This run uses the IHP SG13G2 PDK with a modified .lib file. The gates' delay, capacitance and power values were changed, so the results differ from those of the original IHP SG13G2. The other PDK files (.lef, .gds, wire RC) are unchanged.

## src/rtl/mfcc_pkg.sv

```systemverilog
// mfcc_pkg: types and default widths shared across the MFCC front-end blocks.
package mfcc_pkg;

  localparam int ADDR_W_DEF = 12;
  localparam int CNT_W_DEF  = 16;

  // Frame sequencer states.
  typedef enum logic [1:0] {
    IDLE   = 2'd0,
    LOAD   = 2'd1,
    STREAM = 2'd2,
    FIN    = 2'd3
  } seq_state_e;

endpackage

```

## src/rtl/mfcc_edge_det.sv

```systemverilog
// mfcc_edge_det: one-bit rising/falling edge detector. The input is sampled
// once per clock; the edges compare the live input against that sample.
module mfcc_edge_det (
  input  logic clk,
  input  logic rst,
  input  logic d,
  output logic rise,
  output logic fall
);

  logic d_q;

  // Register the previous value of the input (synchronous reset).
  always_ff @(posedge clk) begin
    if (rst) d_q <= 1'b0;
    else     d_q <= d;
  end

  assign rise = d & ~d_q;
  assign fall = ~d & d_q;

endmodule

```

## src/rtl/mfcc_frame_seq.sv

```systemverilog
// mfcc_frame_seq: walks the sample buffer frame by frame and streams read
// addresses with valid/ready, frame first/last markers, a done pulse and a
// sticky zero-config error.
// Optional feature: define MFCC_SEQ_ABORT_EN so that a falling edge of
// trigger during LOAD or STREAM aborts the run back to IDLE without done.
module mfcc_frame_seq
  import mfcc_pkg::*;
#(
  parameter int ADDR_W = ADDR_W_DEF,
  parameter int CNT_W  = CNT_W_DEF
) (
  input  logic              hclk,
  input  logic              hreset,
  input  logic              trigger,
  input  logic [31:0]       frame_num,
  input  logic [31:0]       sample_in_frame,
  input  logic [31:0]       com_2_ovl,
  input  logic              smp_ready,
  output logic              smp_valid,
  output logic [ADDR_W-1:0] smp_addr,
  output logic              frame_first,
  output logic              frame_last,
  output logic              busy,
  output logic              done,
  output logic              cfg_err
);

  localparam logic [CNT_W-1:0] CNT_ONE = CNT_W'(1);

  seq_state_e        state_q, state_d;
  logic [CNT_W-1:0]  fn_q, fn_d;      // shadow frame count
  logic [CNT_W-1:0]  spf_q, spf_d;    // shadow samples per frame
  logic [ADDR_W-1:0] hop_q, hop_d;    // shadow base advance
  logic [ADDR_W-1:0] base_q, base_d;  // base address of current frame
  logic [CNT_W-1:0]  frm_q, frm_d;    // current frame index
  logic [CNT_W-1:0]  idx_q, idx_d;    // current sample index in frame
  logic [ADDR_W-1:0] addr_q, addr_d;
  logic              valid_q, valid_d;
  logic              first_q, first_d;
  logic              last_q, last_d;
  logic              busy_q, busy_d;
  logic              done_q, done_d;
  logic              err_q, err_d;

  logic              trig_rise, trig_fall;
  logic              xfer;
  logic              last_smp, last_frm;
  logic [CNT_W-1:0]  idx_inc;
  logic [ADDR_W-1:0] base_inc;
  logic [CNT_W-1:0]  cfg_fn, cfg_spf;
  logic              unused_cfg;

  mfcc_edge_det u_trig_edge (
    .clk  (hclk),
    .rst  (hreset),
    .d    (trigger),
    .rise (trig_rise),
    .fall (trig_fall)
  );

  // Only the low counter/address bits of the config words matter.
  assign cfg_fn     = frame_num[CNT_W-1:0];
  assign cfg_spf    = sample_in_frame[CNT_W-1:0];
  assign unused_cfg = ^{frame_num, sample_in_frame, com_2_ovl};

  assign xfer     = valid_q & smp_ready;
  assign last_smp = (idx_q == spf_q - CNT_ONE);
  assign last_frm = (frm_q == fn_q - CNT_ONE);
  assign idx_inc  = idx_q + CNT_ONE;
  assign base_inc = base_q + hop_q;

`ifndef MFCC_SEQ_ABORT_EN
  logic unused_trig_fall;
  assign unused_trig_fall = trig_fall;
`endif

  // Next-state and next-output computation for the sequencer.
  always_comb begin
    // NOTE: every signal gets a default here so no path leaves one unassigned,
    // which would otherwise infer a latch.
    state_d = state_q;
    fn_d    = fn_q;
    spf_d   = spf_q;
    hop_d   = hop_q;
    base_d  = base_q;
    frm_d   = frm_q;
    idx_d   = idx_q;
    addr_d  = addr_q;
    valid_d = valid_q;
    first_d = first_q;
    last_d  = last_q;
    busy_d  = busy_q;
    done_d  = 1'b0;
    err_d   = err_q;

    unique case (state_q)
      IDLE: begin
        if (trig_rise) begin
          state_d = LOAD;
          busy_d  = 1'b1;
        end
      end

      LOAD: begin
        fn_d   = cfg_fn;
        spf_d  = cfg_spf;
        hop_d  = com_2_ovl[ADDR_W-1:0];
        base_d = '0;
        frm_d  = '0;
        idx_d  = '0;
        err_d  = 1'b0;
        if (cfg_fn == '0 || cfg_spf == '0) begin
          state_d = FIN;
          err_d   = 1'b1;
          done_d  = 1'b1;
          busy_d  = 1'b0;
        end else begin
          // First address is issued straight out of LOAD.
          state_d = STREAM;
          valid_d = 1'b1;
          addr_d  = '0;
          first_d = 1'b1;
          last_d  = (cfg_spf == CNT_ONE);
          busy_d  = 1'b1;
        end
      end

      STREAM: begin
        if (xfer) begin
          if (last_smp && last_frm) begin
            state_d = FIN;
            valid_d = 1'b0;
            first_d = 1'b0;
            last_d  = 1'b0;
            busy_d  = 1'b0;
            done_d  = 1'b1;
          end else if (last_smp) begin
            // Frame boundary: next frame starts one hop further on.
            base_d  = base_inc;
            frm_d   = frm_q + CNT_ONE;
            idx_d   = '0;
            addr_d  = base_inc;
            first_d = 1'b1;
            last_d  = (spf_q == CNT_ONE);
          end else begin
            idx_d   = idx_inc;
            addr_d  = base_q + ADDR_W'(idx_inc);
            first_d = 1'b0;
            last_d  = (idx_inc == spf_q - CNT_ONE);
          end
        end
      end

      FIN: begin
        state_d = IDLE;
      end

      default: state_d = IDLE;
    endcase

`ifdef MFCC_SEQ_ABORT_EN
    // Trigger withdrawn mid-run: drop everything, no done.
    if ((state_q == LOAD || state_q == STREAM) && trig_fall) begin
      state_d = IDLE;
      valid_d = 1'b0;
      first_d = 1'b0;
      last_d  = 1'b0;
      busy_d  = 1'b0;
      done_d  = 1'b0;
    end
`endif
  end

  // State, shadow registers and registered outputs.
  always_ff @(posedge hclk) begin
    // NOTE: non-blocking assignments so every flop samples pre-edge values.
    if (hreset) begin
      state_q <= IDLE;
      fn_q    <= '0;
      spf_q   <= '0;
      hop_q   <= '0;
      base_q  <= '0;
      frm_q   <= '0;
      idx_q   <= '0;
      addr_q  <= '0;
      valid_q <= 1'b0;
      first_q <= 1'b0;
      last_q  <= 1'b0;
      busy_q  <= 1'b0;
      done_q  <= 1'b0;
      err_q   <= 1'b0;
    end else begin
      state_q <= state_d;
      fn_q    <= fn_d;
      spf_q   <= spf_d;
      hop_q   <= hop_d;
      base_q  <= base_d;
      frm_q   <= frm_d;
      idx_q   <= idx_d;
      addr_q  <= addr_d;
      valid_q <= valid_d;
      first_q <= first_d;
      last_q  <= last_d;
      busy_q  <= busy_d;
      done_q  <= done_d;
      err_q   <= err_d;
    end
  end

  assign smp_valid   = valid_q;
  assign smp_addr    = addr_q;
  assign frame_first = first_q;
  assign frame_last  = last_q;
  assign busy        = busy_q;
  assign done        = done_q;
  assign cfg_err     = err_q;

endmodule
```

## config.mk

```make
export PLATFORM = ihp-sg13g2
export DESIGN_NAME = mfcc_frame_seq
export DESIGN_NICKNAME = d
export VERILOG_FILES = /design/src/rtl/mfcc_pkg.sv /design/src/rtl/mfcc_edge_det.sv /design/src/rtl/mfcc_frame_seq.sv
export SDC_FILE = /design/constraint.sdc
export NUM_CORES = 1
export LEC_CHECK = 0
export ABC_CLOCK_PERIOD_IN_PS = 6600
export BUFFER_PORTS_ARGS = -buffer_cell sg13g2_buf_4
export CAP_MARGIN = 20
export CORE_MARGIN = 20
export CORE_UTILIZATION = 50
export DETAILED_ROUTE_END_ITERATION = 10
export LIB_FILES = /design/modified/sg13g2_stdcell_typ_1p20V_25C.lib
export PLACE_DENSITY = 0.8
export SETUP_SLACK_MARGIN = 0.02
export SYNTH_ARGS = -nofsm -noshare
export SYNTH_HDL_FRONTEND = slang
export SYNTH_SLANG_ARGS = --single-unit
```

## constraint.sdc

```tcl
create_clock -name hclk -period 6.6 [get_ports hclk]
set_clock_uncertainty 0.15 [all_clocks]
set_input_delay 0.33 -clock hclk [delete_from_list [all_inputs] [get_ports hclk]]
set_output_delay 0.33 -clock hclk [all_outputs]
set_load 0.01 [all_outputs]
```

## ihp-sg13g2_excerpts/config.mk

```make
# Some lines of ihp-sg13g2/config.mk
# The design's config.mk overrides what is set with ?=.
export DONT_USE_CELLS += \
sg13g2_lgcp_1 \
sg13g2_sighold \
sg13g2_slgcp_1 \
sg13g2_dfrbp_2
export IO_PLACER_V ?= Metal2
export IO_PLACER_H ?= Metal3
export MIN_ROUTING_LAYER    ?= Metal2
export MAX_ROUTING_LAYER    ?= Metal5
```

## ihp-sg13g2_excerpts/tech.lef

```lef
# Some lines of ihp-sg13g2/lef/sg13g2_tech.lef
LAYER Metal1
  TYPE ROUTING ;
  DIRECTION HORIZONTAL ;
  PITCH 0.42 ;
  WIDTH 0.16 ;
END Metal1
LAYER Metal2
  TYPE ROUTING ;
  DIRECTION VERTICAL ;
  PITCH 0.48 ;
  WIDTH 0.20 ;
END Metal2
LAYER Metal3
  TYPE ROUTING ;
  DIRECTION HORIZONTAL ;
  PITCH 0.42 ;
  WIDTH 0.20 ;
END Metal3
LAYER Metal4
  TYPE ROUTING ;
  DIRECTION VERTICAL ;
  PITCH 0.48 ;
  WIDTH 0.20 ;
END Metal4
LAYER Metal5
  TYPE ROUTING ;
  DIRECTION HORIZONTAL ;
  PITCH 0.42 ;
  WIDTH 0.20 ;
END Metal5
# Some lines of ihp-sg13g2/lef/sg13g2_stdcell.lef
SITE CoreSite
  CLASS CORE ;
  SIZE 0.48 BY 3.78 ;
END CoreSite
```

## ihp-sg13g2_excerpts/setRC.tcl

```tcl
# Some lines of ihp-sg13g2/setRC.tcl
# kohm/um and pF/um, for estimates until the routed wires are extracted.
set_layer_rc -layer Metal2 -resistance 2.53519E-03 -capacitance 1.69121E-04
set_layer_rc -layer Metal3 -resistance 1.54329E-03 -capacitance 1.82832E-04
set_layer_rc -layer Metal4 -resistance 6.31424E-04 -capacitance 1.66454E-04
set_layer_rc -layer Metal5 -resistance 6.84051E-04 -capacitance 8.57431E-05
set_wire_rc -signal -resistance 2.07259E-03 -capacitance 1.73072E-04
set_wire_rc -clock -resistance 2.48603E-03 -capacitance 1.44812E-04
```

## ihp-sg13g2_excerpts/modified/cells.lib

```liberty
/* modified .lib (not the original values) */
/* Excerpt of the modified library that the flow read. It holds, for a selection of cell families,
   the type with the most total area after synthesis of the first run. Some cells of the worst setup
   path after layout of the first run are included. Delay tables are given for some arcs of that
   path, cut to the rows and columns near its slews and loads. Where several tables fit an arc's
   edges, the slowest sets its delay; tables that set no delay on this path are left out. Further
   tables are examples, with their first few index points only. Other cells, attributes and tables
   are omitted. */
/* /design/modified/sg13g2_stdcell_typ_1p20V_25C.lib (modified) */
library (sg13g2_stdcell_typ_1p20V_25C) {
  delay_model : table_lookup;
  capacitive_load_unit (1,pf);
  leakage_power_unit : "1pW";
  time_unit : "1ns";
  voltage_unit : "1V";
  input_threshold_pct_fall : 50;
  input_threshold_pct_rise : 50;
  nom_voltage : 1.2;
  output_threshold_pct_fall : 50;
  output_threshold_pct_rise : 50;
  slew_lower_threshold_pct_fall : 20;
  slew_lower_threshold_pct_rise : 20;
  slew_upper_threshold_pct_fall : 80;
  slew_upper_threshold_pct_rise : 80;
  power_lut_template (POWER_7x7ds1) {
    variable_1 : input_transition_time;
    variable_2 : total_output_net_capacitance;
  }
  lu_table_template (TIMING_DELAY_7x7ds1) {
    variable_1 : input_net_transition;
    variable_2 : total_output_net_capacitance;
  }
  power_lut_template (passive_POWER_7x1ds1) {
    variable_1 : input_transition_time;
  }
  cell (sg13g2_a21oi_1) {
    area : 9.072;
    cell_leakage_power : 283.903;
    pin (Y) {
      direction : "output";
      function : "!((A1*A2)+B1)";
      timing () {
        related_pin : "A1";
        timing_sense : negative_unate;
        timing_type : combinational;
        cell_rise (TIMING_DELAY_7x7ds1) {
          index_1 ("0.0186, 0.0966");
          index_2 ("0.001, 0.0234, 0.039");
          values ( \
            "0.0501939, 0.191212, 0.287548", \
            "0.0777331, 0.225943, 0.322732" \
          );
        }
      }
    }
    pin (A1) {
      direction : "input";
      capacitance : 0.00250155;
    }
    pin (A2) {
      direction : "input";
      capacitance : 0.00253108;
    }
    pin (B1) {
      direction : "input";
      capacitance : 0.00238898;
    }
  }
  cell (sg13g2_and2_1) {
    area : 9.072;
    cell_leakage_power : 244.946;
    pin (X) {
      direction : "output";
      function : "(A*B)";
    }
    pin (A) {
      direction : "input";
      capacitance : 0.00264426;
    }
    pin (B) {
      direction : "input";
      capacitance : 0.00263756;
    }
  }
  cell (sg13g2_and4_2) {
    area : 16.3296;
    pin (X) {
      direction : "output";
      function : "(A*B*C*D)";
      timing () {
        related_pin : "D";
        timing_sense : positive_unate;
        timing_type : combinational;
        cell_rise (TIMING_DELAY_7x7ds1) {
          index_1 ("0.0186, 0.0966");
          index_2 ("0.001, 0.0468");
          values ( \
            "0.199908, 0.31766", \
            "0.233954, 0.35215" \
          );
        }
      }
    }
    pin (A) {
      direction : "input";
      capacitance : 0.00246862;
    }
    pin (B) {
      direction : "input";
      capacitance : 0.00259228;
    }
    pin (C) {
      direction : "input";
      capacitance : 0.00259001;
    }
    pin (D) {
      direction : "input";
      capacitance : 0.00259698;
    }
  }
  cell (sg13g2_buf_1) {
    area : 7.2576;
    cell_leakage_power : 222.84;
    pin (X) {
      direction : "output";
      function : "A";
      timing () {
        related_pin : "A";
        timing_sense : positive_unate;
        timing_type : combinational;
        cell_fall (TIMING_DELAY_7x7ds1) {
          index_1 ("0.0186, 0.0966, 0.174, 0.3294, 0.6408");
          index_2 ("0.001, 0.0234, 0.039, 0.0648");
          values ( \
            "0.0516443, 0.105733, 0.139919, 0.196165", \
            "0.0837717, 0.139293, 0.173543, 0.229834", \
            "0.103313, 0.160195, 0.194552, 0.250993", \
            "0.130071, 0.190697, 0.224961, 0.281465", \
            "0.165297, 0.232527, 0.266825, 0.323194" \
          );
        }
      }
    }
    pin (A) {
      direction : "input";
      capacitance : 0.00212759;
    }
  }
  cell (sg13g2_dfrbpq_1) {
    area : 48.9888;
    cell_leakage_power : 1352.87;
    pin (Q) {
      direction : "output";
      function : "IQ";
      timing () {
        related_pin : "CLK";
        timing_sense : non_unate;
        timing_type : rising_edge;
        cell_fall (TIMING_DELAY_7x7ds1) {
          index_1 ("0.0186, 0.0966");
          index_2 ("0.0234, 0.039");
          values ( \
            "0.282309, 0.329037", \
            "0.333252, 0.380164" \
          );
        }
      }
    }
    pin (CLK) {
      direction : "input";
      capacitance : 0.00301895;
      internal_power () {
        rise_power (passive_POWER_7x1ds1) {
          index_1 ("0.0186, 0.0966, 0.174");
          values ( \
            "0.015576, 0.0150313, 0.0150685" \
          );
        }
      }
    }
    pin (D) {
      direction : "input";
      capacitance : 0.00154739;
    }
    pin (RESET_B) {
      direction : "input";
      capacitance : 0.00554446;
    }
    ff (IQ,IQN) {
      clear : "RESET_B'";
      clocked_on : "CLK";
      next_state : "D";
    }
  }
  cell (sg13g2_inv_1) {
    area : 5.4432;
    cell_leakage_power : 127.266;
    pin (Y) {
      direction : "output";
      function : "!(A)";
      timing () {
        related_pin : "A";
        timing_sense : negative_unate;
        timing_type : combinational;
        cell_rise (TIMING_DELAY_7x7ds1) {
          index_1 ("0.0186, 0.0966, 0.174");
          index_2 ("0.001, 0.0234");
          values ( \
            "0.0285849, 0.118007", \
            "0.0553684, 0.177057", \
            "0.0687484, 0.223832" \
          );
        }
      }
    }
    pin (A) {
      direction : "input";
      capacitance : 0.00367034;
    }
  }
  cell (sg13g2_mux2_1) {
    area : 18.144;
    cell_leakage_power : 374.435;
    pin (X) {
      direction : "output";
      function : "(!S*A0)+(S*A1)";
    }
    pin (A0) {
      direction : "input";
      capacitance : 0.00250249;
    }
    pin (A1) {
      direction : "input";
      capacitance : 0.00259615;
    }
    pin (S) {
      direction : "input";
      capacitance : 0.00454528;
    }
  }
  cell (sg13g2_mux2_2) {
    area : 19.9584;
    pin (X) {
      direction : "output";
      function : "(!S*A0)+(S*A1)";
      timing () {
        related_pin : "S";
        timing_sense : positive_unate;
        timing_type : combinational;
        when : "(!A0 * A1)";
        cell_rise (TIMING_DELAY_7x7ds1) {
          index_1 ("0.0186, 0.0966, 0.174");
          index_2 ("0.001, 0.0468, 0.078");
          values ( \
            "0.0964295, 0.177206, 0.22305", \
            "0.13211, 0.213488, 0.259345", \
            "0.158864, 0.241759, 0.287775" \
          );
        }
      }
    }
    pin (A0) {
      direction : "input";
      capacitance : 0.00249487;
    }
    pin (A1) {
      direction : "input";
      capacitance : 0.00258774;
    }
    pin (S) {
      direction : "input";
      capacitance : 0.00453796;
    }
  }
  cell (sg13g2_nand2_1) {
    area : 7.2576;
    cell_leakage_power : 199.864;
    pin (Y) {
      direction : "output";
      function : "!(A*B)";
      internal_power () {
        related_pin : "B";
        rise_power (POWER_7x7ds1) {
          index_1 ("0.0186, 0.0966");
          index_2 ("0.001, 0.0234, 0.039");
          values ( \
            "0.00174552, 0.00187754, 0.00185545", \
            "0.00160901, 0.00175573, 0.00176038" \
          );
        }
      }
    }
    pin (A) {
      direction : "input";
      capacitance : 0.00253962;
    }
    pin (B) {
      direction : "input";
      capacitance : 0.00262075;
    }
  }
  cell (sg13g2_nand3_1) {
    area : 9.072;
    pin (Y) {
      direction : "output";
      function : "!(A*B*C)";
      timing () {
        related_pin : "B";
        timing_sense : negative_unate;
        timing_type : combinational;
        cell_fall (TIMING_DELAY_7x7ds1) {
          index_1 ("0.0966, 0.174, 0.3294");
          index_2 ("0.0234, 0.039, 0.0648");
          values ( \
            "0.191836, 0.27222, 0.404614", \
            "0.218965, 0.300753, 0.433614", \
            "0.265333, 0.353471, 0.4901" \
          );
        }
      }
    }
    pin (A) {
      direction : "input";
      capacitance : 0.0025342;
    }
    pin (B) {
      direction : "input";
      capacitance : 0.00264835;
    }
    pin (C) {
      direction : "input";
      capacitance : 0.00262167;
    }
  }
  cell (sg13g2_nor2_1) {
    area : 7.2576;
    cell_leakage_power : 166.676;
    pin (Y) {
      direction : "output";
      function : "!(A+B)";
      timing () {
        related_pin : "B";
        timing_sense : negative_unate;
        timing_type : combinational;
        cell_fall (TIMING_DELAY_7x7ds1) {
          index_1 ("0.0966, 0.174");
          index_2 ("0.001, 0.0234, 0.039");
          values ( \
            "0.0453563, 0.12577, 0.165051", \
            "0.0572708, 0.161865, 0.208097" \
          );
        }
      }
    }
    pin (A) {
      direction : "input";
      capacitance : 0.00328393;
    }
    pin (B) {
      direction : "input";
      capacitance : 0.00315258;
    }
  }
  cell (sg13g2_o21ai_1) {
    area : 9.072;
    cell_leakage_power : 189.96;
    pin (Y) {
      direction : "output";
      function : "!((A1+A2)*B1)";
      timing () {
        related_pin : "A1";
        timing_sense : negative_unate;
        timing_type : combinational;
        cell_rise (TIMING_DELAY_7x7ds1) {
          index_1 ("0.0186, 0.0966, 0.174");
          index_2 ("0.001, 0.0234, 0.039");
          values ( \
            "0.0782046, 0.261644, 0.387251", \
            "0.111558, 0.299557, 0.425496", \
            "0.133244, 0.332005, 0.458405" \
          );
        }
      }
    }
    pin (A1) {
      direction : "input";
      capacitance : 0.00357384;
    }
    pin (A2) {
      direction : "input";
      capacitance : 0.00354104;
    }
    pin (B1) {
      direction : "input";
      capacitance : 0.00340221;
    }
  }
  cell (sg13g2_or4_1) {
    area : 14.5152;
    cell_leakage_power : 318.96;
    pin (X) {
      direction : "output";
      function : "(A+B+C+D)";
      timing () {
        related_pin : "A";
        timing_sense : positive_unate;
        timing_type : combinational;
        cell_fall (TIMING_DELAY_7x7ds1) {
          index_1 ("0.0966, 0.174");
          index_2 ("0.001, 0.0234");
          values ( \
            "0.178508, 0.251543", \
            "0.194375, 0.267936" \
          );
        }
      }
    }
    pin (A) {
      direction : "input";
      capacitance : 0.00253609;
    }
    pin (B) {
      direction : "input";
      capacitance : 0.00244721;
    }
    pin (C) {
      direction : "input";
      capacitance : 0.0024151;
    }
    pin (D) {
      direction : "input";
      capacitance : 0.00233464;
    }
  }
  cell (sg13g2_tiehi) {
    area : 7.2576;
    cell_leakage_power : 82.4539;
    pin (L_HI) {
      direction : "output";
      function : "1";
    }
  }
  cell (sg13g2_xnor2_1) {
    area : 14.5152;
    cell_leakage_power : 500.551;
    pin (Y) {
      direction : "output";
      function : "!(A^B)";
      timing () {
        related_pin : "A";
        timing_sense : non_unate;
        timing_type : combinational;
        cell_rise (TIMING_DELAY_7x7ds1) {
          index_1 ("0.0186, 0.0966");
          index_2 ("0.001, 0.0234, 0.039");
          values ( \
            "0.0571159, 0.195736, 0.290164", \
            "0.0860347, 0.229512, 0.324323" \
          );
        }
      }
      internal_power () {
        related_pin : "B";
        rise_power (POWER_7x7ds1) {
          index_1 ("0.0186, 0.0966");
          index_2 ("0.001, 0.0234, 0.039");
          values ( \
            "0.0125684, 0.0125161, 0.012231", \
            "0.0120356, 0.0122847, 0.0122242" \
          );
        }
      }
    }
    pin (A) {
      direction : "input";
      capacitance : 0.00708346;
    }
    pin (B) {
      direction : "input";
      capacitance : 0.00641127;
    }
  }
}
```

# results with the modified .lib
* Cells and area after synthesis of the first run, for the excerpt's cell types
** Instances and area
- dfrbpq_1 :: number 109, area of all instances 5339.8 um^2
- nand2_1 :: number 156, area of all instances 1132.2 um^2
- xnor2_1 :: number 69, area of all instances 1001.5 um^2
- a21oi_1 :: number 103, area of all instances 934.4 um^2
- nor2_1 :: number 117, area of all instances 849.1 um^2
- o21ai_1 :: number 82, area of all instances 743.9 um^2
- buf_1 :: number 102, area of all instances 740.3 um^2
- nand3_1 :: number 52, area of all instances 471.7 um^2
- mux2_1 :: number 14, area of all instances 254.0 um^2
- inv_1 :: number 31, area of all instances 168.7 um^2
- and2_1 :: number 14, area of all instances 127.0 um^2
- or4_1 :: number 8, area of all instances 116.1 um^2
- mux2_2 :: number 1, area of all instances 20.0 um^2
- and4_2 :: number 1, area of all instances 16.3 um^2
- tiehi :: number 1, area of all instances 7.3 um^2
- types not in the excerpt (21) :: number 275, area of all instances 3151.0 um^2
- total :: number 1135, area of all instances 15073.4 um^2

* Worst setup path after layout of the first run, arc by arc
Loads are pin plus wire capacitance. Wire resistance can move a delay away from a plain table lookup.
** Start of the path
- Path kind :: register to register
- Clock arrival at the launching flip-flop :: 0.2829 ns
** Arc by arc
- dfrbpq_1 :: pins CLK->Q, edges rise->fall, wire delay to the input 0.0000 ns, input slew 0.0289 ns, fanout 5, load capacitance 0.0289 pF, arc delay 0.3053 ns, output arrival 0.5882 ns
- or4_1 :: pins A->X, edges fall->fall, wire delay to the input 0.0004 ns, input slew 0.1271 ns, fanout 4, load capacitance 0.0229 pF, arc delay 0.2562 ns, output arrival 0.8447 ns
- nor3_2 :: pins C->Y, edges fall->rise, wire delay to the input 0.0003 ns, input slew 0.0887 ns, fanout 8, load capacitance 0.0464 pF, arc delay 0.2916 ns, output arrival 1.1367 ns
- and3_1 :: pins B->X, edges rise->rise, wire delay to the input 0.0005 ns, input slew 0.3322 ns, fanout 4, load capacitance 0.0259 pF, arc delay 0.3272 ns, output arrival 1.4644 ns
- mux2_2 :: pins S->X, edges rise->rise, wire delay to the input 0.0003 ns, input slew 0.1423 ns, fanout 2, load capacitance 0.0076 pF, arc delay 0.1596 ns, output arrival 1.6244 ns
- and3_1 :: pins B->X, edges rise->rise, wire delay to the input 0.0000 ns, input slew 0.0391 ns, fanout 1, load capacitance 0.0044 pF, arc delay 0.1410 ns, output arrival 1.7655 ns
- and4_2 :: pins D->X, edges rise->rise, wire delay to the input 0.0000 ns, input slew 0.0511 ns, fanout 6, load capacitance 0.0351 pF, arc delay 0.3009 ns, output arrival 2.0664 ns
- nand3_1 :: pins B->Y, edges rise->fall, wire delay to the input 0.0015 ns, input slew 0.1277 ns, fanout 6, load capacitance 0.0257 pF, arc delay 0.2143 ns, output arrival 2.2822 ns
- buf_1 :: pins A->X, edges fall->fall, wire delay to the input 0.0003 ns, input slew 0.1979 ns, fanout 6, load capacitance 0.0246 pF, arc delay 0.1675 ns, output arrival 2.4500 ns
- buf_1 :: pins A->X, edges fall->fall, wire delay to the input 0.0003 ns, input slew 0.0825 ns, fanout 6, load capacitance 0.0269 pF, arc delay 0.1407 ns, output arrival 2.5910 ns
- buf_1 :: pins A->X, edges fall->fall, wire delay to the input 0.0005 ns, input slew 0.0878 ns, fanout 7, load capacitance 0.0290 pF, arc delay 0.1476 ns, output arrival 2.7390 ns
- buf_1 :: pins A->X, edges fall->fall, wire delay to the input 0.0001 ns, input slew 0.0939 ns, fanout 8, load capacitance 0.0401 pF, arc delay 0.1744 ns, output arrival 2.9135 ns
- o21ai_1 :: pins A1->Y, edges fall->rise, wire delay to the input 0.0004 ns, input slew 0.1267 ns, fanout 1, load capacitance 0.0076 pF, arc delay 0.1763 ns, output arrival 3.0902 ns
- nand3_1 :: pins C->Y, edges rise->fall, wire delay to the input 0.0001 ns, input slew 0.1339 ns, fanout 1, load capacitance 0.0056 pF, arc delay 0.1038 ns, output arrival 3.1942 ns
- o21ai_1 :: pins B1->Y, edges fall->rise, wire delay to the input 0.0001 ns, input slew 0.0731 ns, fanout 1, load capacitance 0.0053 pF, arc delay 0.0704 ns, output arrival 3.2647 ns
- nor2_1 :: pins B->Y, edges rise->fall, wire delay to the input 0.0001 ns, input slew 0.1067 ns, fanout 1, load capacitance 0.0042 pF, arc delay 0.0588 ns, output arrival 3.3235 ns
** End of the path
- Arrival :: 3.3236 ns
- Data required time :: 6.5742 ns
- Slack :: 3.2506 ns

# results with the modified .lib
==> summary.txt, run 1 <==
Synthesis
  • Sequential element share of the synthesized area: 35.4%
  • Synth Area per Inst: 13.3 um^2
  • Syn Inst Count: between 1,000 and 1,500
  • Commonest register cell after synthesis: dfrbpq_1
  • FF+latch count, synth: 109
  • Top cell type's share of synthesized area: about 35%
  • Synth area leader: dfrbpq_1
  • Synth area leaders: dfrbpq_1 (35%), nand2_1 (7.5%), xnor2_1 (6.6%), a21oi_1 (6.2%), nor2_1 (5.6%)
  • Synth cell types: 36
  • Synthesized area: 0.0151 mm^2
  • Synth warn: 1

STA
  • Final hold vios: 0
  • Max Slew Vio Count: 0
  • Period utilization: 50.7%
  • Worst slew pin tran: 534 ps
  • Rel. slew slack: approximately 79%
  • Total Neg Setup Slack: 0 ps
  • RSZ-0062 raised after global routing: false
  • Fmax: 0.299 GHz
  • Period minus WS final: 3350 ps
  • Max-fanout violation count: 1
  • Final setup fails: 0

Global route
  • Congestion Overflow GR: 0
  • Largest net degree at the start of global routing: 17
  • Vias in the first global route: 7,833
  • First-pass GRT wire length: 48.8 mm
  • Initial antenna violation count: 0
  • Total track usage: 9.04%

Worst setup path
  • Arrival time at the worst endpoint: ~3300 ps
  • Startpoint Class: flop
  • Worst flop-to-flop path endpoint: frm_q[10]$_SDFFE_PP0P_
  • WS Path Type: flop to flop
  • CP endpoint kind: flop
  • Reg2reg start: spf_q[2]$_SDFFE_PP0P_
  • Flop-to-flop setup slack: 3250 ps
  • WP data required: roughly 6600 ps
  • R2R depth: 15
  • CP max FO: 8

Run
  • Max Cap Viol: 0

Placed design
  • Buffers on Ports: 65
  • Final RePlAce weighted congestion: 0.532
  • Post-DP HPWL: 24.3 mm
  • Post-DP Area: ~0.016 mm^2

Cells and area
  • Ant. Diodes: 0
  • Most common cell after layout, fill and taps aside: nand2_1
  • Area growth syn-to-layout: 13.4%
  • Final Cell Area: ~0.017 mm^2
  • Most frequent cells in the layout: nand2_1 (156), nor2_1 (117), dfrbpq_1 (109), tiehi (109), a21oi_1 (103)
  • Fillers: 1,653
  • Share of layout cells above drive strength 1: 8.06%
  • Final nets: 1,377

Power
  • Leakage: 1380 nW
  • Worst VDD drop: between 2000 and 2500 uV
  • Power density cells: between 100 and 150 mW/mm^2

Clock network
  • CTS H-tree lvls: 4
  • Root Driver: buf_8
  • Skew-Pair Late Insertion Delay: 290 ps
  • CTS Hold Bufs: 0
  • Worst-path clk slew: 30 ps
  • CTS resizes: 0
  • Clock Tree Buf Depth: 2
  • TritonCTS clock tree: done
  • Post-CTS Setup Bufs: 0
  • Clock Sinks: 109
  • Cts bufs inserted: 17

Drt
  • DRT antenna net count: 0
  • Vias per cell: 6.13
  • Via count: between 7,000 and 8,000
  • Routed wire length: 30.2 mm
  • Wirelength per Cell: 23.6 um
  • Pre-antenna DRT Iters: 5
  • DRT iter0 DRCs: 521
  • Post-route DRC violation count: 0

Min path
  • Hold path depth: 2
  • Hold path endpoint: u_trig_edge.d_q$_SDFF_PP0_
  • Hold path start: trigger
  • Min-delay worst type: input pin to flop

Die
  • Cell Rows: 45
  • # Taps: 0
  • Die width: 214 um
  • Core ar.: 0.0295 mm^2
  • Die area: between 0.04 and 0.05 mm^2
  • Starting density of the core: 51.1%
  • Boundary pin count: 118
  • Die Span Y: ~210 um

Status
  • Failing checks: fanout limit
  • Outcome: finished with violations
worst max-delay path, stage by stage (launching register included):
cell and delay, ps:
dfrbpq_1 310, or4_1 260, nor3_2 290, and3_1 330
mux2_2 160, and3_1 140, and4_2 300, nand3_1 210
buf_1 170, buf_1 140, buf_1 150, buf_1 170
o21ai_1 180, nand3_1 100, o21ai_1 70, nor2_1 60
flip-flops by register name, summed over array words and instances, names as in the netlist, 2 cells and up:
| signal | flops |
|---|---|
| base_q | 12 |
| idx_q | 16 |
| hop_q | 12 |
| fn_q | 16 |
| frm_q | 16 |
| spf_q | 16 |
| smp_addr | 12 |
| state_q | 2 |
metal layers:
layer | wire, um | vias up | track usage [%] | share of wire [%]
Metal1 | - | 4110 | - | -
Metal2 | 15100 | 3503 | 21.7 | 50
Metal3 | 13900 | 215 | 15.0 | 46
Metal4 | 1120 | 4 | 0.215 | 3.7
Metal5 | 19 | - | 0 | 0.063
power breakdown:
group          internal [W]  total, W  switching, W
sequential          0.00129   0.00130     0.0000133
combinational      0.000106  0.000215      0.000109
clock              0.000617  0.000817      0.000198
total               0.00201   0.00234      0.000321
how the worst max path moves through the flow:
stage | from | endpoint | slack [ps] | cells past startpoint
finish | spf_q[2]$_SDFFE_PP0P_ | frm_q[10]$_SDFFE_PP0P_ | 3250 | 15
global route | spf_q[3]$_SDFFE_PP0P_ | frm_q[10]$_SDFFE_PP0P_ | 3040 | 16
CTS | spf_q[2]$_SDFFE_PP0P_ | frm_q[10]$_SDFFE_PP0P_ | 3260 | 15
detailed placement | spf_q[2]$_SDFFE_PP0P_ | frm_q[10]$_SDFFE_PP0P_ | 3290 | 15
global placement | spf_q[2]$_SDFFE_PP0P_ | frm_q[10]$_SDFFE_PP0P_ | 3430 | 15
floorplan | spf_q[2]$_SDFFE_PP0P_ | idx_q[3]$_SDFFE_PP0P_ | 4100 | 16
synthesized netlist by cell type (all sizes together) (12+ instances only):
library cell and count:
nand2 156, nand2b 18, a221oi 19, xnor2 69, a21oi 104, nor2 128, o21ai 82, buf 127
inv 31, nor4 29, and2 14, xor2 23, a21o 14, nor2b 16, nor3 44, nand3 52
mux2 15, a22oi 16, dfrbpq 109, or2 12, nand4 18
metrics by stage:
step / cells / setup slack, ps / utilization, % / total power (W) / hold slack, ps
2_1_floorplan: 1243 / 4100 / - / 0.00148 / 208
3_3_place_gp: 1258 / 3430 / 55.3 / 0.00152 / 207
3_5_place_dp: 1258 / 3290 / 55.3 / 0.00153 / 212
4_1_cts: 1278 / 3260 / 58.0 / 0.00234 / 40.3
5_1_grt: 1278 / 3040 / 58.0 / 0.00239 / 15.2
6_report: 1278 / 3250 / 58.0 / 0.00234 / 56.3
logic make-up after synthesis:
logic type	after synthesis	share of synthesized area, %
AOI/OAI and AO/OA	235	15.4
and+or+nand+nor	525	30.3
buffers and inverters	158	8.13
other	1	0.0481
muxes	15	1.82
DFF	109	35.4
xor gates and xnor gates	92	8.86
layout make-up:
cell class | count | area [um^2] | share of cell area [%]
Clock buffer | 20 | 793 | 4.64
Sequential cell | 109 | 5340 | 31.2
Timing Repair Buffer | 142 | 1500 | 8.79
Multi-Input combinational cell | 867 | 8500 | 49.7
Inverter | 31 | 169 | 0.987
Tie cell | 109 | 791 | 4.63
Note: power is estimated with default switching activity, not from simulation.
==> inputs of run 2 (changes only) <==
- ABC_CLOCK_PERIOD_IN_PS: 6600 -> 3400
- clock period: 6.6 -> 3.4 ns (I/O delays scaled with it)
# results with the modified .lib
==> run 2 against run 1 <==
Net effect: register-to-register slack worse by 3000 ps; non-clock buffer count is 52 higher; first-iteration DRC count is 12% lower; flip-flop and latch count stayed put; highest routed layer unchanged; power is 96% higher; global-route usage is 0.099 points higher; largest cell class unchanged; design area is 4.7% higher; the flow still finishes with violations (fanout limit); clock power is 93% higher.
==> summary.txt, run 2 (synthesized netlist as in run 1, its figures left out) <==
Clock network
  • TritonCTS clock tree: done
  • CTS resizes: 0 (unchanged)
  • Clock Sinks: 109 (unchanged)
  • Worst-path clk slew: 30 ps (about the same)
  • Clock Tree Buf Depth: 2 (unchanged)
  • CTS Hold Bufs: 46 (+46)
  • Skew-Pair Late Insertion Delay: 290 ps (about the same)
  • Root Driver: buf_8
  • Post-CTS Setup Bufs: 0 (unchanged)
  • Cts bufs inserted: 17 (unchanged)
  • CTS H-tree lvls: 4 (unchanged)

Drt
  • Via count: 7,997 (+2.1%)
  • DRT iter0 DRCs: 458 (-12%)
  • DRT antenna net count: 0 (unchanged)
  • Routed wire length: 31.1 mm (+3.3%)
  • Vias per cell: 6.01 (-1.9%)
  • Post-route DRC violation count: 0 (unchanged)
  • Pre-antenna DRT Iters: 4 (-1)
  • Wirelength per Cell: 23.4 um (-0.73%)

Worst setup path
  • WP data required: 3360 ps (-3210 ps)
  • CP cell instances: nor4_2, nand4_1, nor4_1, mux2_1, nand3_1, nor4_2, a21oi_2, nor2_2, buf_1, nor3_1, xnor2_1, nor2_1
  • CP endpoint kind: flop
  • WS Path Type: flop to flop
  • Arrival time at the worst endpoint: 3060 ps (-260 ps)
  • Startpoint Class: flop
  • CP max-delay cell: nand4_1
  • Largest stage delay on the critical path: 350 ps (+20 ps)
  • Most frequent cell on the critical path: nor4_2
  • CP max FO: 8 (unchanged)

Die
  • Starting density of the core: 51.1% (unchanged)
  • Die Span Y: 214 um (unchanged)
  • Core ar.: 0.0295 mm^2 (unchanged)
  • Die width: 214 um (unchanged)
  • Boundary pin count: 118 (unchanged)
  • Die area: 0.0456 mm^2 (unchanged)
  • # Taps: 0 (unchanged)
  • Cell Rows: 45 (unchanged)

Min path
  • Min-delay worst type: input pin to flop

STA
  • Rel. slew slack: 82.3% (+3.6 points)
  • Max Slew Vio Count: 0 (unchanged)
  • RSZ-0062 raised after global routing: false
  • Period minus WS final: 3100 ps (-248 ps)
  • Final setup fails: 0 (unchanged)
  • Hold Slack: 55.3 ps (-0.940 ps)
  • Max-fanout violation count: 1 (unchanged)
  • Final hold vios: 0 (unchanged)
  • Period utilization: 91.2% (+40 points)
  • Total Neg Setup Slack: 0 ps (unchanged)
  • Worst slew pin tran: 443 ps (-90.8 ps)
  • Fmax: 0.322 GHz (+8.0%)

Cells and area
  • Reg area: 0.00534 mm^2 (unchanged)
  • Fillers: 1,548 (-6.4%)
  • Most frequent cells in the layout: nand2_1 (156), nor2_1 (117), dfrbpq_1 (109), tiehi (109), a21oi_1 (103)
  • Most common cell after layout, fill and taps aside: nand2_1
  • Share of layout cells above drive strength 1: 8.05% (-0.014 points)
  • Ant. Diodes: 0 (unchanged)
  • Area growth syn-to-layout: 18.7%
  • Final nets: 1,429 (+3.8%)
  • Area of the multi-input gates: 0.00850 mm^2 (unchanged)

Power
  • Power density cells: 256 mW/mm^2 (+88%)
  • Leakage: 1350 nW (-1.7%)
  • Worst VDD drop: 5460 uV (+120%)

Global route
  • Vias in the first global route: 7,830 (-0.038%)
  • Congestion Overflow GR: 0 (unchanged)
  • First-pass GRT wire length: 49.4 mm (+1.2%)
  • Initial antenna violation count: 0 (unchanged)
  • Total track usage: 9.14% (+0.099 points)
  • Largest net degree at the start of global routing: 17 (unchanged)

Status
  • Outcome: finished with violations
  • Failing checks: fanout limit

Placed design
  • Post-DP HPWL: 24.3 mm (+0.22%)
  • Final RePlAce weighted congestion: 0.533 (+0.17%)
  • Buffers on Ports: 65 (unchanged)

Run
  • Max Cap Viol: 0 (unchanged)
## run 2: cell count changes in the layout (fill, tap and decap cells not counted)
| cell | previous run | this run |
|---|---|---|
| buf_1 | 77 | 79 |
| buf_2 | 0 | 4 |
| dlygate4sd3_1 | 0 | 46 |
## run 2: path summary, 6_finish.rpt
path                            startpoint                  endpoint  slack [ps]  depth (start not counted)
setup / recovery      fn_q[1]$_SDFFE_PP0P_    idx_q[12]$_SDFFE_PP0P_         300                         12
hold / removal                   smp_ready   state_q[0]$_SDFFE_PP0P_          60                          5
hold reg to reg   smp_addr[8]$_SDFFE_PP0P_  smp_addr[8]$_SDFFE_PP0P_         220                          2
setup reg to reg      fn_q[1]$_SDFFE_PP0P_    idx_q[12]$_SDFFE_PP0P_         300                         12
## run 2: cell type report
type / count / share of cell area (%)
multi-input cells: 867 / 47.5
repair buffers: 194 / 12.9
flip-flops and latches: 109 / 29.8
clock buffers: 20 / 4.43
inverters: 31 / 0.943
tie cells: 109 / 4.42
## run 2: worst max-delay path, delay by kind of cell, from the launching register on
| family | cells | cell delay [ps] |
|---|---|---|
| and+or+nand+nor | 8 | 1680 |
| DFF | 1 | 280 |
| xor gates and xnor gates | 1 | 120 |
| AOI/OAI and AO/OA | 1 | 240 |
| muxes | 1 | 160 |
| buffers and inverters | 1 | 290 |
## run 2: report_power, final
part	internal (W)	switching, W
Sequential	0.00250	0.0000256
Combinational	0.000256	0.000219
Clock	0.00120	0.000382
Total	0.00396	0.000626
## run 2: per-stage QoR
stage | setup WS [ps] | instances | util [%] | area, um^2 | power (W)
after floorplan | 897 | 1243 | - | 15900 | 0.00287
after global placement | 433 | 1264 | 55.5 | 16400 | 0.00296
after detailed placement | 346 | 1264 | 55.5 | 16400 | 0.00297
after CTS | 303 | 1330 | 60.7 | 17900 | 0.00460
after global routing | 72.5 | 1330 | 60.7 | 17900 | 0.00469
final | 298 | 1330 | 60.7 | 17900 | 0.00459
## run 2: routing by layer
layer   vias to the layer above  global-route usage, %  wire [um]
Metal1                     4211                      -          -
Metal2                     3523                   22.2      15600
Metal5                        -                      0         27
Metal3                      253                   15.0      14100
Metal4                       10                  0.157       1380
==> inputs of run 3 (changes only) <==
- ABC_CLOCK_PERIOD_IN_PS: 3400 -> 3000
- GPL_TIMING_DRIVEN: unset -> 0
- clock period: 3.4 -> 3 ns (I/O delays scaled with it)
# results with the modified .lib
==> run 3 against run 2 <==
Net effect: the flow still finishes with violations (fanout limit); clock power grew 15%; register-to-register slack worse by 190 ps; core utilization rose by 3.9 points; die area did not move; global-route usage rose by 1.6 points; power grew 16%; combinational power rose by 37%; via count up 12%; critical path depth is 6 higher; non-clock buffer count rose by 119; setup slack got worse by 190 ps; largest power group unchanged; highest routed layer unchanged.
==> summary.txt, run 3 (synthesized netlist as in run 1, its figures left out) <==
Global route
  • Vias in the first global route: 8,661 (+11%)
  • Metal3 usage: 17.4% (+2.4 points)
  • Total track usage: 10.8% (+1.6 points)
  • Largest net degree at the start of global routing: 17 (unchanged)
  • Initial antenna violation count: 0 (unchanged)
  • Busiest grt layer: Metal2
  • GR Util Metal4: 0.431% (+0.27 points)
  • First-pass GRT wire length: 56.9 mm (+15%)
  • Global-route track usage on Metal2: 26.1% (+3.8 points)
  • Congestion Overflow GR: 0 (unchanged)

Cells and area
  • Ant. Diodes: 0 (unchanged)
  • Most common cell after layout, fill and taps aside: buf_1
  • Finished Layout Cells: 1,449 (+8.9%)
  • Share of layout cells above drive strength 1: 10.6% (+2.6 points)
  • Final Cell Area: 0.0190 mm^2 (+6.4%)
  • Most frequent cells in the layout: buf_1 (159), nand2_1 (156), nor2_1 (116)
  • Area growth syn-to-layout: 26.3%
  • Final nets: 1,548 (+8.3%)

Power
  • Power density cells: 279 mW/mm^2 (+8.9%)
  • Leakage: 1290 nW (-5.0%)
  • Worst VDD drop: 6220 uV (+14%)

Drt
  • Wirelength per Cell: 25.2 um (+7.8%)
  • Post-route DRC violation count: 0 (unchanged)
  • Routed wire length: 36.6 mm (+17%)
  • Via count: 8,923 (+12%)
  • DRT iter0 DRCs: 476 (+3.9%)
  • DRT antenna net count: 0 (unchanged)
  • Pre-antenna DRT Iters: 4 (unchanged)
  • Vias per cell: 6.16 (+2.4%)

Min path
  • Hold path endpoint: busy$_SDFFE_PP0P_
  • Hold path start: hreset
  • Hold path depth: 3 (-2)
  • Min-delay worst type: input pin to flop

Placed design
  • Final RePlAce weighted congestion: 0.532 (-0.21%)
  • DP Cell Count: 1,366 (+8.1%)
  • Post-DP HPWL: 28.7 mm (+18%)
  • Buffers on Ports: 64 (-1.5%)
  • Post-DP Area: 0.0172 mm^2 (+5.3%)

Worst setup path
  • R2R depth: 18 (+6)
  • CP max FO: 8 (unchanged)
  • Arrival time at the worst endpoint: 2850 ps (-210 ps)
  • Startpoint Class: flop
  • Reg2reg start: spf_q[3]$_SDFFE_PP0P_
  • CP endpoint kind: flop
  • WP data required: 2960 ps (-400 ps)
  • Worst flop-to-flop path endpoint: smp_addr[7]$_SDFFE_PP0P_
  • Flop-to-flop setup slack: 100 ps (-190 ps)
  • WS Path Type: flop to flop

Die
  • Core ar.: 0.0295 mm^2 (unchanged)
  • Die area: 0.0456 mm^2 (unchanged)
  • # Taps: 0 (unchanged)
  • Die Span Y: 214 um (unchanged)
  • Starting density of the core: 51.1% (unchanged)
  • Cell Rows: 45 (unchanged)
  • Die width: 214 um (unchanged)
  • Boundary pin count: 118 (unchanged)

Status
  • Failing checks: fanout limit
  • Outcome: finished with violations

Clock network
  • CTS H-tree lvls: 4 (unchanged)
  • Worst-path clk slew: 30 ps (about the same)
  • TritonCTS clock tree: done
  • Clock Tree Buf Depth: 2 (unchanged)
  • Root Driver: buf_8
  • Clock Sinks: 109 (unchanged)
  • Cts bufs inserted: 17 (unchanged)
  • Skew-Pair Late Insertion Delay: 300 ps (about the same)

STA
  • Fmax: 0.345 GHz (+7.1%)
  • Final hold vios: 0 (unchanged)
  • RSZ-0062 raised after global routing: true
  • Max Slew Vio Count: 0 (unchanged)
  • Worst slew pin tran: 378 ps (-65.0 ps)
  • Period minus WS final: 2900 ps (-205 ps)
  • Max-fanout violation count: 1 (unchanged)
  • Period utilization: 96.6% (+5.3 points)
  • Rel. slew slack: 84.9% (+2.6 points)
  • Final setup fails: 0 (unchanged)

Run
  • Max Cap Viol: 0 (unchanged)
## run 3: cell types whose count changed in the layout (fill, tap and decap cells not counted), sizes merged
cell | before | now
buf | 168 | 287
## run 3: final cells by class
type | instances | area, um^2
Inverter | 31 | 169
Buffer | 127 | 1060
Sequential cell | 109 | 5340
Clock buffer | 20 | 793
Multi-Input combinational cell | 867 | 8570
Timing Repair Buffer | 186 | 2310
Fill cell | 1519 | 10400
Tie cell | 109 | 791
## run 3: where the power goes
| part | internal [W] | switching (W) | total (W) |
|---|---|---|---|
| Combinational | 0.000359 | 0.000294 | 0.000653 |
| Sequential | 0.00284 | 0.0000151 | 0.00285 |
| Clock | 0.00136 | 0.000447 | 0.00181 |
## run 3: routing by layer
layer   vias up  wire (um)
Metal5        -        209
Metal4       14       2280
Metal3      449      16400
Metal2     4010      17700
Metal1     4450          -
## run 3: how the worst max path moves through the flow
stage / start / endpoint / cells past startpoint
floorplan: spf_q[2]$_SDFFE_PP0P_ / idx_q[3]$_SDFFE_PP0P_ / 16
global placement: spf_q[3]$_SDFFE_PP0P_ / idx_q[15]$_SDFFE_PP0P_ / 16
detailed placement: spf_q[3]$_SDFFE_PP0P_ / idx_q[15]$_SDFFE_PP0P_ / 19
CTS: spf_q[3]$_SDFFE_PP0P_ / smp_addr[7]$_SDFFE_PP0P_ / 17
global route: idx_q[1]$_SDFFE_PP0P_ / frame_last$_SDFFE_PP0P_ / 16
finish: spf_q[3]$_SDFFE_PP0P_ / smp_addr[7]$_SDFFE_PP0P_ / 18
## run 3: what timing repair did
item | in CTS | in global routing
pin swaps | 5 | 10
hold buffers | 45 | 1
gates resized for setup | 13 | 20
setup endpoints to repair | 46 | 35
endpoints found under the hold margin | 46 | 1
setup buffers | 11 | 6
## run 3: worst max-delay path, stage by stage (launching register included)
cell      delay (ps)
dfrbpq_1         240
buf_8             80
buf_4             90
or4_1            170
buf_4             90
or4_1            180
mux2_1           180
nor4_2           130
and3_1           180
and4_2           270
buf_8            100
buf_4            110
a21oi_2          100
o21ai_1          170
buf_1            110
buf_2             80
buf_4            110
nand3b_1         100
o21ai_1           80
## run 3: stage by stage
stage          hold WS, ps  TNS [ps]  util [%]  power (W)  setup WS (ps)
2_1_floorplan          107         0         -    0.00326            497
6_report              97.7         0      64.6    0.00531            103
4_1_cts               18.7         0      64.1    0.00530           23.5
3_5_place_dp           176    -12040      58.4    0.00343           -611
3_3_place_gp           174         0      57.0    0.00340            104
5_1_grt               65.3         0      64.6    0.00543           2.98
